`config.mk`:
```
export PLATFORM = ihp-sg13g2
export DESIGN_NAME = axi_wr_sched
export DESIGN_NICKNAME = d
export VERILOG_FILES = /design/src/rtl/axi_helper.sv /design/src/rtl/axi_wr_sched_rr_arb.sv /design/src/rtl/axi_wr_sched.sv
export SDC_FILE = /design/constraint.sdc
export NUM_CORES = 1
export LEC_CHECK = 0
export BUFFER_PORTS_ARGS = -buffer_cell sg13g2_buf_4
export CORE_MARGIN = 20
export CORE_UTILIZATION = 48
export DETAILED_ROUTE_END_ITERATION = 8
export GPL_TIMING_DRIVEN = 0
export MAX_ROUTING_LAYER = Metal4
export PLACE_DENSITY = 0.88
export SLEW_MARGIN = 5
export SYNTH_ARGS = -nofsm -noshare
export SYNTH_HDL_FRONTEND = slang
export SYNTH_SLANG_ARGS = --single-unit
```
`constraint.sdc`:
```
create_clock -name ACLK -period 1.2 [get_ports ACLK]
set_input_delay 0.18 -clock ACLK [delete_from_list [all_inputs] [get_ports ACLK]]
set_output_delay 0.18 -clock ACLK [all_outputs]
set_load 0.005 [all_outputs]
```
`src/rtl/axi_helper.sv`:
```
// ============================================================================
// Module   : axi_helper (package)
// Purpose  : Shared response codes and scheduler state encoding.
// Revision : 1.0
// ============================================================================
`default_nettype none

package axi_helper;

   typedef enum logic [1:0] {
      OKAY   = 2'b00,
      EXOKAY = 2'b01,
      SLVERR = 2'b10,
      DECERR = 2'b11
   } resp_t;

   typedef enum logic [2:0] {
      ST_IDLE     = 3'd0,
      ST_ISSUE    = 3'd1,
      ST_WAIT_ACC = 3'd2,
      ST_WAIT_B   = 3'd3,
      ST_RESP     = 3'd4
   } wr_sched_state_t;

endpackage

`default_nettype wire

```
`src/rtl/axi_wr_sched_rr_arb.sv`:
```
// ============================================================================
// Module   : rr_arb
// Purpose  : Round-robin pick starting at a registered pointer.
// Revision : 1.0
// ============================================================================
`default_nettype none

module rr_arb #(
   parameter  int NREQ = 2,
   localparam int IDXW = (NREQ > 1) ? $clog2(NREQ) : 1
) (
   input  logic            clk,
   input  logic            rst_n,
   input  logic [NREQ-1:0] i_req,
   input  logic            i_adv,
   input  logic [IDXW-1:0] i_adv_idx,
   output logic [NREQ-1:0] o_gnt,
   output logic [IDXW-1:0] o_idx,
   output logic            o_any
);

   logic [IDXW-1:0] r_ptr;

   // First requester at or after the pointer, wrapping modulo NREQ.
   always_comb begin
      o_any = 1'b0;
      o_idx = '0;
      for (int k = 0; k < NREQ; k++) begin
         if (!o_any && i_req[(int'(r_ptr) + k) % NREQ]) begin
            o_any = 1'b1;
            o_idx = IDXW'((int'(r_ptr) + k) % NREQ);
         end
      end
   end

   always_comb begin
      o_gnt = '0;
      for (int i = 0; i < NREQ; i++) begin
         o_gnt[i] = o_any && (o_idx == IDXW'(i));
      end
   end

   always_ff @(posedge clk or negedge rst_n) begin
      if (!rst_n) begin
         r_ptr <= '0;
      end else if (i_adv) begin
         r_ptr <= (i_adv_idx == IDXW'(NREQ - 1)) ? '0 : i_adv_idx + 1'b1;
      end
   end

endmodule

`default_nettype wire

```
`src/rtl/axi_wr_sched.sv`:
```
// ============================================================================
// Module   : axi_wr_sched
// Purpose  : Single-outstanding AXI write scheduler with B-channel watchdog.
// Revision : 1.0
// ============================================================================
`default_nettype none

module axi_wr_sched
   import axi_helper::*;
#(
   parameter int ADDR_W      = 32,
   parameter int DATA_W      = 32,
   parameter int NREQ        = 2,
   parameter int TIMEOUT_CYC = 256
) (
   input  logic                   ACLK,
   input  logic                   ARESETn,
   input  logic [NREQ-1:0]        req_valid,
   input  logic [NREQ*ADDR_W-1:0] req_addr,
   input  logic [NREQ*DATA_W-1:0] req_data,
   output logic [NREQ-1:0]        req_ready,
   output logic [NREQ-1:0]        rsp_valid,
   output logic [1:0]             rsp_code,
   output logic [ADDR_W-1:0]      aw_tx_data,
   output logic                   aw_tx_en,
   input  logic                   aw_tx_hold,
   output logic [DATA_W-1:0]      w_tx_data,
   output logic                   w_tx_en,
   input  logic                   w_tx_hold,
   input  logic [1:0]             b_rx_data,
   input  logic                   b_new_data,
   output logic                   busy,
   output logic                   timeout_err
);

   localparam int IDXW  = $clog2(NREQ);
   localparam int CNT_W = $clog2(TIMEOUT_CYC);

   wr_sched_state_t r_state, w_next;
   logic [IDXW-1:0]   r_gnt_idx;
   logic [ADDR_W-1:0] r_aw_data;
   logic [DATA_W-1:0] r_w_data;
   logic [1:0]        r_b_code;
   logic              r_b_pending;
   logic [CNT_W-1:0]  r_cnt;

   logic [NREQ-1:0] w_gnt;
   logic [IDXW-1:0] w_idx;
   logic            w_any;
   logic            w_expire;

   rr_arb #(.NREQ(NREQ)) u_arb (
      .clk       (ACLK),
      .rst_n     (ARESETn),
      .i_req     (req_valid),
      .i_adv     (r_state == ST_RESP),
      .i_adv_idx (r_gnt_idx),
      .o_gnt     (w_gnt),
      .o_idx     (w_idx),
      .o_any     (w_any)
   );

   assign w_expire = (r_cnt == CNT_W'(TIMEOUT_CYC - 1));

   always_ff @(posedge ACLK or negedge ARESETn) begin
      if (!ARESETn) r_state <= ST_IDLE;
      else          r_state <= w_next;
   end

   always_comb begin
      w_next = r_state;
      case (r_state)
         ST_IDLE:     if (w_any) w_next = ST_ISSUE;
         ST_ISSUE:    w_next = ST_WAIT_ACC;
         ST_WAIT_ACC: if (!aw_tx_hold && !w_tx_hold) w_next = ST_WAIT_B;
         ST_WAIT_B:   if (r_b_pending || b_new_data || w_expire) w_next = ST_RESP;
         ST_RESP:     w_next = ST_IDLE;
         default:     w_next = ST_IDLE;
      endcase
   end

   // Early B beats are held in r_b_pending so WAIT_B can pass straight through.
   always_ff @(posedge ACLK or negedge ARESETn) begin
      if (!ARESETn) begin
         r_gnt_idx   <= '0;
         r_aw_data   <= '0;
         r_w_data    <= '0;
         r_b_code    <= '0;
         r_b_pending <= 1'b0;
         r_cnt       <= '0;
      end else begin
         case (r_state)
            ST_IDLE: begin
               if (w_any) begin
                  r_gnt_idx <= w_idx;
                  r_aw_data <= req_addr[int'(w_idx)*ADDR_W +: ADDR_W];
                  r_w_data  <= req_data[int'(w_idx)*DATA_W +: DATA_W];
               end
            end
            ST_ISSUE, ST_WAIT_ACC: begin
               if (b_new_data) begin
                  r_b_code    <= b_rx_data;
                  r_b_pending <= 1'b1;
               end
            end
            ST_WAIT_B: begin
               if (!r_b_pending) begin
                  if (b_new_data) begin
                     r_b_code    <= b_rx_data;
                     r_b_pending <= 1'b1;
                  end else if (w_expire) begin
                     r_b_code <= SLVERR;
                  end
                  r_cnt <= r_cnt + 1'b1;
               end
            end
            ST_RESP: begin
               r_b_pending <= 1'b0;
               r_cnt       <= '0;
            end
            default: ;
         endcase
      end
   end

   always_comb begin
      req_ready   = '0;
      rsp_valid   = '0;
      rsp_code    = OKAY;
      aw_tx_en    = 1'b0;
      w_tx_en     = 1'b0;
      busy        = (r_state != ST_IDLE);
      timeout_err = 1'b0;
      case (r_state)
         ST_IDLE:  if (ARESETn) req_ready = w_gnt;
         ST_ISSUE: begin
            aw_tx_en = 1'b1;
            w_tx_en  = 1'b1;
         end
         ST_WAIT_B: timeout_err = !r_b_pending && !b_new_data && w_expire;
         ST_RESP: begin
            for (int i = 0; i < NREQ; i++) begin
               rsp_valid[i] = (r_gnt_idx == IDXW'(i));
            end
            rsp_code = r_b_code;
         end
         default: ;
      endcase
   end

   assign aw_tx_data = r_aw_data;
   assign w_tx_data  = r_w_data;

endmodule

`default_nettype wire

```
==> results of run 1 <==
## area by class of cell
cell class	count	area share
Buffer	31	0.0441
Timing Repair Buffer	281	0.337
Inverter	10	0.00475
Sequential cell	80	0.332
Multi-Input combinational cell	324	0.248
Clock buffer	17	0.0331
## through the flow
step / setup TNS [ps] / setup slack (ps) / std cells / hold slack, ps
after CTS: -14070 / -384 / 731 / 39.7
final: -7180 / -310 / 743 / 56.1
after global placement: -121 / -83.7 / 656 / 274
after detailed placement: -26760 / -572 / 698 / 279
after global routing: -12150 / -383 / 743 / 37.1
after floorplan: 0 / 134 / 446 / 270
## logic make-up (layout without fill, tap and decap cells)
kind of cell	Yosys count	count (layout)	synth area share
buf+inv	42	339	0.0620
flops	80	80	0.540
simple gates	173	173	0.202
xor+xnor	7	7	0.0140
compound gates	144	144	0.182
## per-layer routing
layer / part of all wire / vias up / global-route usage
Metal5: 0 / - / -
Metal3: 0.42 / 106 / 0.160
Metal4: 0.034 / 0 / 0.00121
Metal1: - / 2164 / -
Metal2: 0.55 / 1940 / 0.293
## worst max-delay path: stages (launching register included)
cell      delay (ps)
dfrbpq_2         180
or2_2            140
nor2_2            80
o21ai_1           70
buf_2             90
buf_8             80
buf_16            70
buf_16            70
nor3_2            90
buf_4            120
## power by group
part | internal (W) | total [W] | switching, W
sequential | 0.00521 | 0.00564 | 0.000425
clock | 0.00100 | 0.00169 | 0.000682
combinational | 0.00294 | 0.00502 | 0.00208
total | 0.00915 | 0.0123 | 0.00319
## registers in the layout, summed over array words and instances (netlist names)
signal and cells:
u_arb.r_ptr 1, r_cnt 8, r_b_code 2, w_tx_data 32
aw_tx_data 32, r_state 3, r_gnt_idx 1, r_b_pending 1
## worst max-delay path by stage
| stage | from | to | slack [ps] |
|---|---|---|---|
| after floorplan | r_state[1]$_DFFE_PN0P_ | req_ready[0] | 130 |
| after global placement | r_state[1]$_DFFE_PN0P_ | req_ready[0] | -80 |
| after detailed placement | r_state[1]$_DFFE_PN0P_ | req_ready[0] | -570 |
| after CTS | r_state[0]$_DFFE_PN0P_ | req_ready[0] | -380 |
| after global routing | r_state[1]$_DFFE_PN0P_ | req_ready[0] | -380 |
| final | r_state[1]$_DFFE_PN0P_ | req_ready[0] | -310 |
## what timing repair did
action	4_1_cts	5_1_grt
setup endpoints to repair	75	87
gates resized for setup	51	46
endpoints found under the hold margin	0	0
pin swaps	9	15
setup buffers	22	15
## layout by cell type (no fill, tap or decap), drive strengths merged, types with 4 or more instances in the layout
cell type	n
buf	329
nand4	4
xnor2	4
nor2	13
nand2	68
and2	66
nand3b	4
dfrbpq	80
o21ai	71
inv	10
a21oi	69
nor3	8
==> out/qor.yml, run 1 <==
floorplan:
  die-width_um: 163
  fp-row-count: 31
  nWellTaps: 0
  start_util: 0.506
  dieHeight_um: 163
  core_area_um2: 14300
  pin_count: 211
  die_area_um2: 26600
power_and_ir_drop:
  p_leak_nw: 288
  power_density_nw_per_um2: 1040
  power_w: 0.0123
  vdd_drop_max_mv: 18.7
critical_path:
  worstSetupEndpointType: "primary output"
  reg2reg_depth: 13
  r2r_start: "r_state[1]$_DFFE_PN0P_"
  reg2reg_slack_ps: -230
  worstPathRequired_ps: 1020
  crit_arrival_ps: 1330
  cp-start-kind: "register"
  reg2reg_to: "aw_tx_data[12]$_DFFE_PN0P_"
  crit_type: "register to primary output"
  crit_fanout: 3
timing:
  fin_ws_ps: -310
  finalClockSkew_ps: 3.05
  min_period_ps: 1510
  period_share: 1.26
  tightest_slew_ps: 250
  grt_setup_unrepaired: "yes"
  slew_headroom: 0.900
  final_hold_viol_count: 0
  drv_slew: 0
  fmax_mhz: 662
  drv_fanout: 1
  setup_viol: 58
synthesis:
  synth_fp_nets: 583
  syn_inst: 446
  synthFlopType: "dfrbpq_1"
  yosys_warnings: 1
  ys_top_cells_by_count: "dfrbpq_1 (80), o21ai_1 (71), a21oi_1 (69)"
  synth.area.top_cells: "dfrbpq_1 (54%), o21ai_1 (8.9%), a21oi_1 (8.6%), and2_1 (8.3%), nand2_1 (6.8%)"
  ys_seq_area_frac: 0.540
  synth_top_area_frac: 0.540
  synth-seq-cells: 80
  syn_area_per_cell_um2: 16.3
  syn-cell-area_um2: 7260
  yosysTopAreaCell: "dfrbpq_1"
  synth_most_common_cell: "dfrbpq_1"
  synthDistinctLibCells: 26
cells_and_area:
  final_area_um2: 11800
  ff_latch_area_um2: 3930
  area_delta_synth_final_pct: 63.1
  fin_nets: 882
  antenna_cells: 0
  utilization: 0.825
  drive_gt1_frac: 0.404
  multi_input_area_um2: 2940
  fillers: 536
min_path:
  hold-path-endpoint: "w_tx_data[26]$_DFFE_PN0P_"
  hp-class: "input pin to register"
  min_path_cells: 3
  hold_start: "req_data[26]"
global_routing:
  grt_pass1_wl_um: 32100
  grt_use_total: 0.152
  first_global_vias: 4355
  antenna_found_initial: 0
  grt_overflow_total: 0
  grt_max_degree: 17
place:
  port_buffers: 210
  placed_area_um2: 10600
  hpwl_um: 17900
  place.gp.congestion: 0.745
drt:
  dr.first_iter.drc_count: 188
  wl_um: 22100
  wl_metal3_um: 9190
  remaining_drc_errors: 0
  wire_per_inst_um: 29.7
  via_per_inst: 5.67
  wl_metal2_um: 12200
  metal4_length_um: 742
  dr.pass1.iters: 6
  ant_nets: 0
  vias: 4210
clock_network:
  cts_htree_levels: 4
  clockRootBuffer: "buf_4"
  cts.sinks: 80
  cts.clk_slew.worst_paths_ps: 30
  cts_hold_buf: 0
  cts.path.max_buffers: 2
  numCtsBuffers: 17
  clock_latency_ps: 330
  cts_tree: "built"
run_status:
  violations: "max-fanout violations, negative setup slack"
  status: "finished with violations"
run:
  drv_cap: 0
Note: power is estimated with default switching activity, not from simulation.
==> inputs of run 2 (changes only) <==
--- a/config.mk
+++ b/config.mk
@@ -7,11 +7,12 @@
 export LEC_CHECK = 0
 export BUFFER_PORTS_ARGS = -buffer_cell sg13g2_buf_4
 export CORE_MARGIN = 20
-export CORE_UTILIZATION = 48
+export CORE_UTILIZATION = 49
+export CTS_BUF_LIST = sg13g2_buf_2
 export DETAILED_ROUTE_END_ITERATION = 8
 export GPL_TIMING_DRIVEN = 0
 export MAX_ROUTING_LAYER = Metal4
-export PLACE_DENSITY = 0.88
+export PLACE_DENSITY = 0.89
 export SLEW_MARGIN = 5
 export SYNTH_ARGS = -nofsm -noshare
 export SYNTH_HDL_FRONTEND = slang
==> run 2 against run 1 <==
  * The run still ends with max-fanout violations, negative setup slack unresolved
  * Cell count rose by 0.13%
  * Non-clock buffer count rose by 1
  * Combinational power barely moved
  * Global-route usage barely moved
  * Sequential share of layout area rose by 0.60 points
  * Core utilization fell by 0.97 points
  * Register-to-register slack improved by 30 ps
  * Clock skew rose by 7.2 ps
  * Clock-buffer cell count did not move
  * Total power fell by 7.3%
  * Highest routed layer unchanged
==> out/qor.yml, run 2 (synthesized netlist as in run 1, its figures left out) <==
run_status:
  status: "finished with violations"
  violations: "max-fanout violations, negative setup slack"
clock_network:
  cts.clk_slew.worst_paths_ps: 70  # +40 ps
  cts.path.max_buffers: 2  # unchanged
  cts_tree: "built"
  clockRootBuffer: "buf_2"
  cts_htree_levels: 4  # unchanged
  clock_latency_ps: 330  # about the same
  numCtsBuffers: 17  # unchanged
  cts.sinks: 80  # unchanged
critical_path:
  cp_common_cell: "buf_16"
  crit_fanout: 3  # unchanged
  crit_type: "register to primary output"
  cp-start-kind: "register"
  slowest_delay_ps: 200  # +20 ps
  worstSetupEndpointType: "primary output"
  worstPathRequired_ps: 1020  # about the same
  crit_arrival_ps: 1330  # about the same
  crit_slowest_cell: "dfrbpq_2"
  path_cells: "or2_2 -> nor2_2 -> o21ai_1 -> buf_2 -> buf_8 -> buf_16 -> buf_16 -> nor3_2 -> buf_4"
global_routing:
  antenna_found_initial: 0  # unchanged
  first_global_vias: 4284  # -1.6%
  grt_overflow_total: 0  # unchanged
  grt_use_total: 0.152  # about the same
  grt_max_degree: 17  # unchanged
  grt_pass1_wl_um: 31700  # -1.2%
cells_and_area:
  fillers: 528  # -1.5%
  finalNonFillerCells: 744  # +0.13%
  drive_gt1_frac: 0.406  # +0.00215
  antenna_cells: 0  # unchanged
  final_common_cell: "buf_4"
  utilization: 0.816  # -0.00967
  fin_nets: 883  # +0.11%
  final_area_um2: 11600  # -1.9%
  final_cell_mix: "buf_4 (226), dfrbpq_1 (76), o21ai_1 (71), nand2_1 (67), a21oi_1 (67)"
  area_delta_synth_final_pct: 59.9
place:
  hpwl_um: 17700  # -1.2%
  place_ws_ps: -540  # +31.4 ps
  placed_area_um2: 10600  # unchanged
  port_buffers: 210  # unchanged
  place.gp.congestion: 0.767  # +3.0%
  place_inst: 698  # unchanged
power_and_ir_drop:
  power_density_nw_per_um2: 985  # -5.5%
  p_seq_frac: 0.491  # +0.034
  vdd_drop_max_mv: 19.4  # +4.0%
  p_int_w: 0.00841  # -8.2%
  swShare: 0.265  # +0.00653
  p_switching_w: 0.00303  # -5.0%
  p_clk_frac: 0.072  # -0.065
  combPwrFrac: 0.437  # +0.031
  p_leak_nw: 291  # +1.1%
floorplan:
  start_util: 0.510  # +0.00400
  fp-row-count: 31  # unchanged
  die_area_um2: 26100  # -1.5%
  core_area_um2: 14200  # -0.78%
  die-width_um: 162  # -0.78%
  dieHeight_um: 162  # -0.78%
  nWellTaps: 0  # unchanged
  pin_count: 211  # unchanged
drt:
  vias: 4161  # -1.2%
  wire_per_inst_um: 28.8  # -3.0%
  dr.first_iter.drc_count: 208  # +11%
  remaining_drc_errors: 0  # unchanged
  wl_um: 21400  # -2.9%
  ant_nets: 0  # unchanged
  dr.pass1.iters: 4  # -2
  via_per_inst: 5.59  # -1.3%
timing:
  setup_viol: 68  # +17%
  drv_slew: 0  # unchanged
  min_period_ps: 1510  # -3.09 ps
  finalClockSkew_ps: 10.2  # +7.19 ps
  tightest_slew_ps: 253  # +3.23 ps
  final.setup.tns_ps: -7180  # +2.80 ps
  slew_headroom: 0.899  # -0.00129
  grt_setup_unrepaired: "yes"
  period_share: 1.26  # -0.00258
  fin_ws_ps: -307  # +3.09 ps
  drv_fanout: 1  # unchanged
  fmax_mhz: 664  # +0.21%
  final_hold_viol_count: 0  # unchanged
min_path:
  hp-class: "input pin to register"
run:
  drv_cap: 0  # unchanged
[run 2: power groups by stage]
stage | clock, W | sequential, W | combinational, W
after floorplan | 0 | 0.00558 | 0.00172
after global placement | 0 | 0.00562 | 0.00368
after detailed placement | 0 | 0.00567 | 0.00400
after CTS | 0.000845 | 0.00560 | 0.00444
after global routing | 0.000942 | 0.00567 | 0.00539
final | 0.000823 | 0.00561 | 0.00500
[run 2: final timing paths]
kind / end / startpoint / depth (start not counted) / slack (ps)
max: req_ready[0] / r_state[1]$_DFFE_PN0P_ / 9 / -310
min: w_tx_data[25]$_DFFE_PN0P_ / req_data[25] / 3 / 50
max reg2reg: w_tx_data[23]$_DFFE_PN0P_ / r_state[1]$_DFFE_PN0P_ / 12 / -200
min reg2reg: w_tx_data[29]$_DFFE_PN0P_ / w_tx_data[29]$_DFFE_PN0P_ / 2 / 290
max in group asynchronous: aw_tx_data[13]$_DFFE_PN0P_ / ARESETn / 4 / 410
min in group asynchronous: aw_tx_data[20]$_DFFE_PN0P_ / ARESETn / 2 / 230
[run 2: worst max-delay path, delay by kind of cell, from the launching register on]
| family | cells | cell delay (ps) |
|---|---|---|
| buffers and inverters | 5 | 440 |
| AND/OR/NAND/NOR | 3 | 290 |
| flip-flops | 1 | 200 |
| AO/OA/AOI/OAI | 1 | 80 |
[run 2: routing by layer]
layer | vias to the layer above | GRT usage | wire (µm)
Metal2 | 1910 | 0.290 | 11900
Metal5 | - | - | 0
Metal4 | 0 | 0.00122 | 579
Metal3 | 98 | 0.162 | 8960
Metal1 | 2153 | - | -
[run 2: layout make-up]
cell class	instances	area [µm²]	share of cell area
Timing Repair Buffer	283	4030	0.347
Buffer	30	486	0.0419
Multi-Input combinational cell	324	2950	0.254
Clock buffer	17	154	0.0133
Sequential cell	80	3930	0.338
Inverter	10	56.2	0.00485
[run 2: what timing repair did]
action                                  CTS  global route
hold endpoints to repair                  0             2
endpoints found under the setup margin   73            86
setup buffers                            23            20
pin swaps                                 6            20
hold buffers                              0             2
resized for setup                        41            57
[run 2: per-stage QoR]
| stage | power, W | hold WS [ps] |
|---|---|---|
| 2_1_floorplan | 0.00730 | 270 |
| 3_3_place_gp | 0.00930 | 275 |
| 3_5_place_dp | 0.00967 | 278 |
| 4_1_cts | 0.0109 | 23.6 |
| 5_1_grt | 0.0120 | 10.4 |
| 6_report | 0.0114 | 50.4 |
==> inputs of run 3 (changes only) <==
--- a/config.mk
+++ b/config.mk
@@ -13,6 +13,7 @@
 export GPL_TIMING_DRIVEN = 0
 export MAX_ROUTING_LAYER = Metal4
 export PLACE_DENSITY = 0.89
+export RECOVER_POWER = 50
 export SLEW_MARGIN = 5
 export SYNTH_ARGS = -nofsm -noshare
 export SYNTH_HDL_FRONTEND = slang
==> run 3 against run 2 <==
  * Register-to-register slack barely moved
  * Sequential share of layout area about the same
  * Clock power hardly changed
  * Setup slack hardly changed
  * Critical endpoint unchanged
  * The run still ends with max-fanout violations, negative setup slack unresolved
  * Global-route usage stayed put
==> out/qor.yml, run 3 (synthesized netlist as in run 1, its figures left out) <==
run_status:
  status: "finished with violations"
  violations: "max-fanout violations, negative setup slack"
timing:
  final_hold_viol_count: 0  # unchanged
  drv_fanout: 1  # unchanged
  finalClockSkew_ps: 10.2  # +0.000100 ps
  fin_ws_ps: -307  # -0.309 ps
  drv_slew: 0  # unchanged
  min_period_ps: 1510  # +0.309 ps
  setup_viol: 68  # unchanged
  tightest_slew_ps: 254  # +0.387 ps
  period_share: 1.26  # about the same
  fmax_mhz: 663  # about the same
  worst_hold_slack_ps: 50.4  # -0.0140 ps
  slew_headroom: 0.899  # about the same
  grt_setup_unrepaired: "yes"
drt:
  wire_per_inst_um: 28.8  # about the same
  wl_um: 21500  # about the same
  ant_nets: 0  # unchanged
  remaining_drc_errors: 0  # unchanged
  dr.pass1.iters: 4  # unchanged
  dr.first_iter.drc_count: 208  # unchanged
  vias: 4161  # unchanged
  via_per_inst: 5.59  # unchanged
critical_path:
  cp_common_cell: "buf_16"
  crit_arrival_ps: 1330  # about the same
  reg2reg_slack_ps: -200  # about the same
  crit_type: "register to primary output"
  worstPathRequired_ps: 1020  # about the same
  worstSetupEndpointType: "primary output"
  reg2reg_to: "w_tx_data[23]$_DFFE_PN0P_"
  crit_slowest_cell: "dfrbpq_2"
  slowest_delay_ps: 200  # about the same
  r2r_start: "r_state[1]$_DFFE_PN0P_"
  reg2reg_depth: 12  # unchanged
  path_cells: "or2_2 -> nor2_2 -> o21ai_1 -> buf_2 -> buf_8 -> buf_16 -> buf_16 -> nor3_2 -> buf_4"
  cp-start-kind: "register"
  crit_fanout: 3  # unchanged
  crit_buf_inv: 5  # unchanged
  crit_family: "buffers and inverters"
global_routing:
  grt_pass1_wl_um: 31700  # unchanged
  first_global_vias: 4284  # unchanged
  antenna_found_initial: 0  # unchanged
  grt_use_total: 0.152  # unchanged
  grt_overflow_total: 0  # unchanged
  grt_max_degree: 17  # unchanged
place:
  port_buffers: 210  # unchanged
  hpwl_um: 17700  # unchanged
  place_inst: 698  # unchanged
  place.gp.congestion: 0.767  # unchanged
  placed_area_um2: 10600  # unchanged
cells_and_area:
  fin_nets: 883  # unchanged
  area_delta_synth_final_pct: 59.8  # about the same
  final_cell_mix: "buf_4 (225), dfrbpq_1 (76), o21ai_1 (71), nand2_1 (67), a21oi_1 (67)"
  final_common_cell: "buf_4"
  antenna_cells: 0  # unchanged
  final_area_um2: 11600  # about the same
  drive_gt1_frac: 0.405  # -0.00134
  finalNonFillerCells: 744  # unchanged
power_and_ir_drop:
  vdd_drop_max_mv: 19.4  # unchanged
  p_clk_frac: 0.072  # about the same
  p_switching_w: 0.00303  # about the same
  combPwrFrac: 0.437  # about the same
  power_density_nw_per_um2: 986  # about the same
  p_seq_frac: 0.491  # about the same
  p_leak_nw: 291  # about the same
  swShare: 0.265  # about the same
  p_int_w: 0.00841  # about the same
floorplan:
  core_area_um2: 14200  # unchanged
  dieHeight_um: 162  # unchanged
  start_util: 0.510  # unchanged
  die_area_um2: 26100  # unchanged
  die-width_um: 162  # unchanged
  fp-row-count: 31  # unchanged
  pin_count: 211  # unchanged
  nWellTaps: 0  # unchanged
clock_network:
  cts_tree: "built"
  cts.sinks: 80  # unchanged
  cts.path.max_buffers: 2  # unchanged
  numCtsBuffers: 17  # unchanged
  cts_htree_levels: 4  # unchanged
  cts.clk_slew.worst_paths_ps: 70  # about the same
  clockRootBuffer: "buf_2"
  clock_latency_ps: 330  # about the same
min_path:
  hold_start: "req_data[25]"
  min_path_cells: 3  # unchanged
  hp-class: "input pin to register"
  hold-path-endpoint: "w_tx_data[25]$_DFFE_PN0P_"
run:
  drv_cap: 0  # unchanged
run 3: how the worst max path moves through the flow:
| stage | from | slack (ps) | cells after the start | endpoint |
|---|---|---|---|---|
| finish | r_state[1]$_DFFE_PN0P_ | -310 | 9 | req_ready[0] |
| global route | r_state[0]$_DFFE_PN0P_ | -400 | 9 | req_ready[0] |
| CTS | r_state[0]$_DFFE_PN0P_ | -360 | 10 | req_ready[0] |
| detailed placement | r_state[1]$_DFFE_PN0P_ | -540 | 11 | req_ready[0] |
| global placement | r_state[1]$_DFFE_PN0P_ | -80 | 9 | req_ready[0] |
| floorplan | r_state[1]$_DFFE_PN0P_ | 130 | 8 | req_ready[0] |
run 3: tightest hold or removal path, stage by stage:
cell and delay [ps]:
buf_4 60, a21oi_1 70, o21ai_1 50
run 3: layer usage:
metal / vias up / GRT usage / routed length, µm
Metal4: 0 / 0.00122 / 580
Metal2: 1910 / 0.290 / 11900
Metal5: - / - / 0
Metal3: 98 / 0.162 / 8970
Metal1: 2153 / - / -
run 3: through the flow:
step | setup slack, ps | total power, W | TNS [ps] | utilization
6_report | -307 | 0.0114 | -7200 | 0.815
5_1_grt | -402 | 0.0120 | -11900 | 0.815
4_1_cts | -362 | 0.0109 | -11590 | 0.785
3_5_place_dp | -540 | 0.00967 | -22580 | 0.746
3_3_place_gp | -83.0 | 0.00930 | -102 | 0.724
2_1_floorplan | 134 | 0.00730 | 0 | -
run 3: power by group through the flow:
stage	Sequential, W	Combinational [W]	Clock (W)
2_1_floorplan	0.00558	0.00172	0
3_3_place_gp	0.00562	0.00368	0
3_5_place_dp	0.00567	0.00400	0
4_1_cts	0.00560	0.00444	0.000845
5_1_grt	0.00567	0.00539	0.000942
6_report	0.00561	0.00500	0.000823
run 3: repair_timing:
| action | 4_1_cts | 5_1_grt |
|---|---|---|
| hold buffers | 0 | 2 |
| endpoints found under the setup margin | 73 | 86 |
| setup buffers | 23 | 20 |
| gates resized for setup | 41 | 57 |
| endpoints found under the hold margin | 0 | 2 |
| pin swaps | 6 | 20 |
| gates cloned | 0 | 0 |
run 3: layout make-up:
class                           instances  area [µm²]
Buffer                                 30         486
Clock buffer                           17         154
Fill cell                             529        2630
Inverter                               10        56.2
Multi-Input combinational cell        324        2950
Sequential cell                        80        3930
Timing Repair Buffer                  283        4020
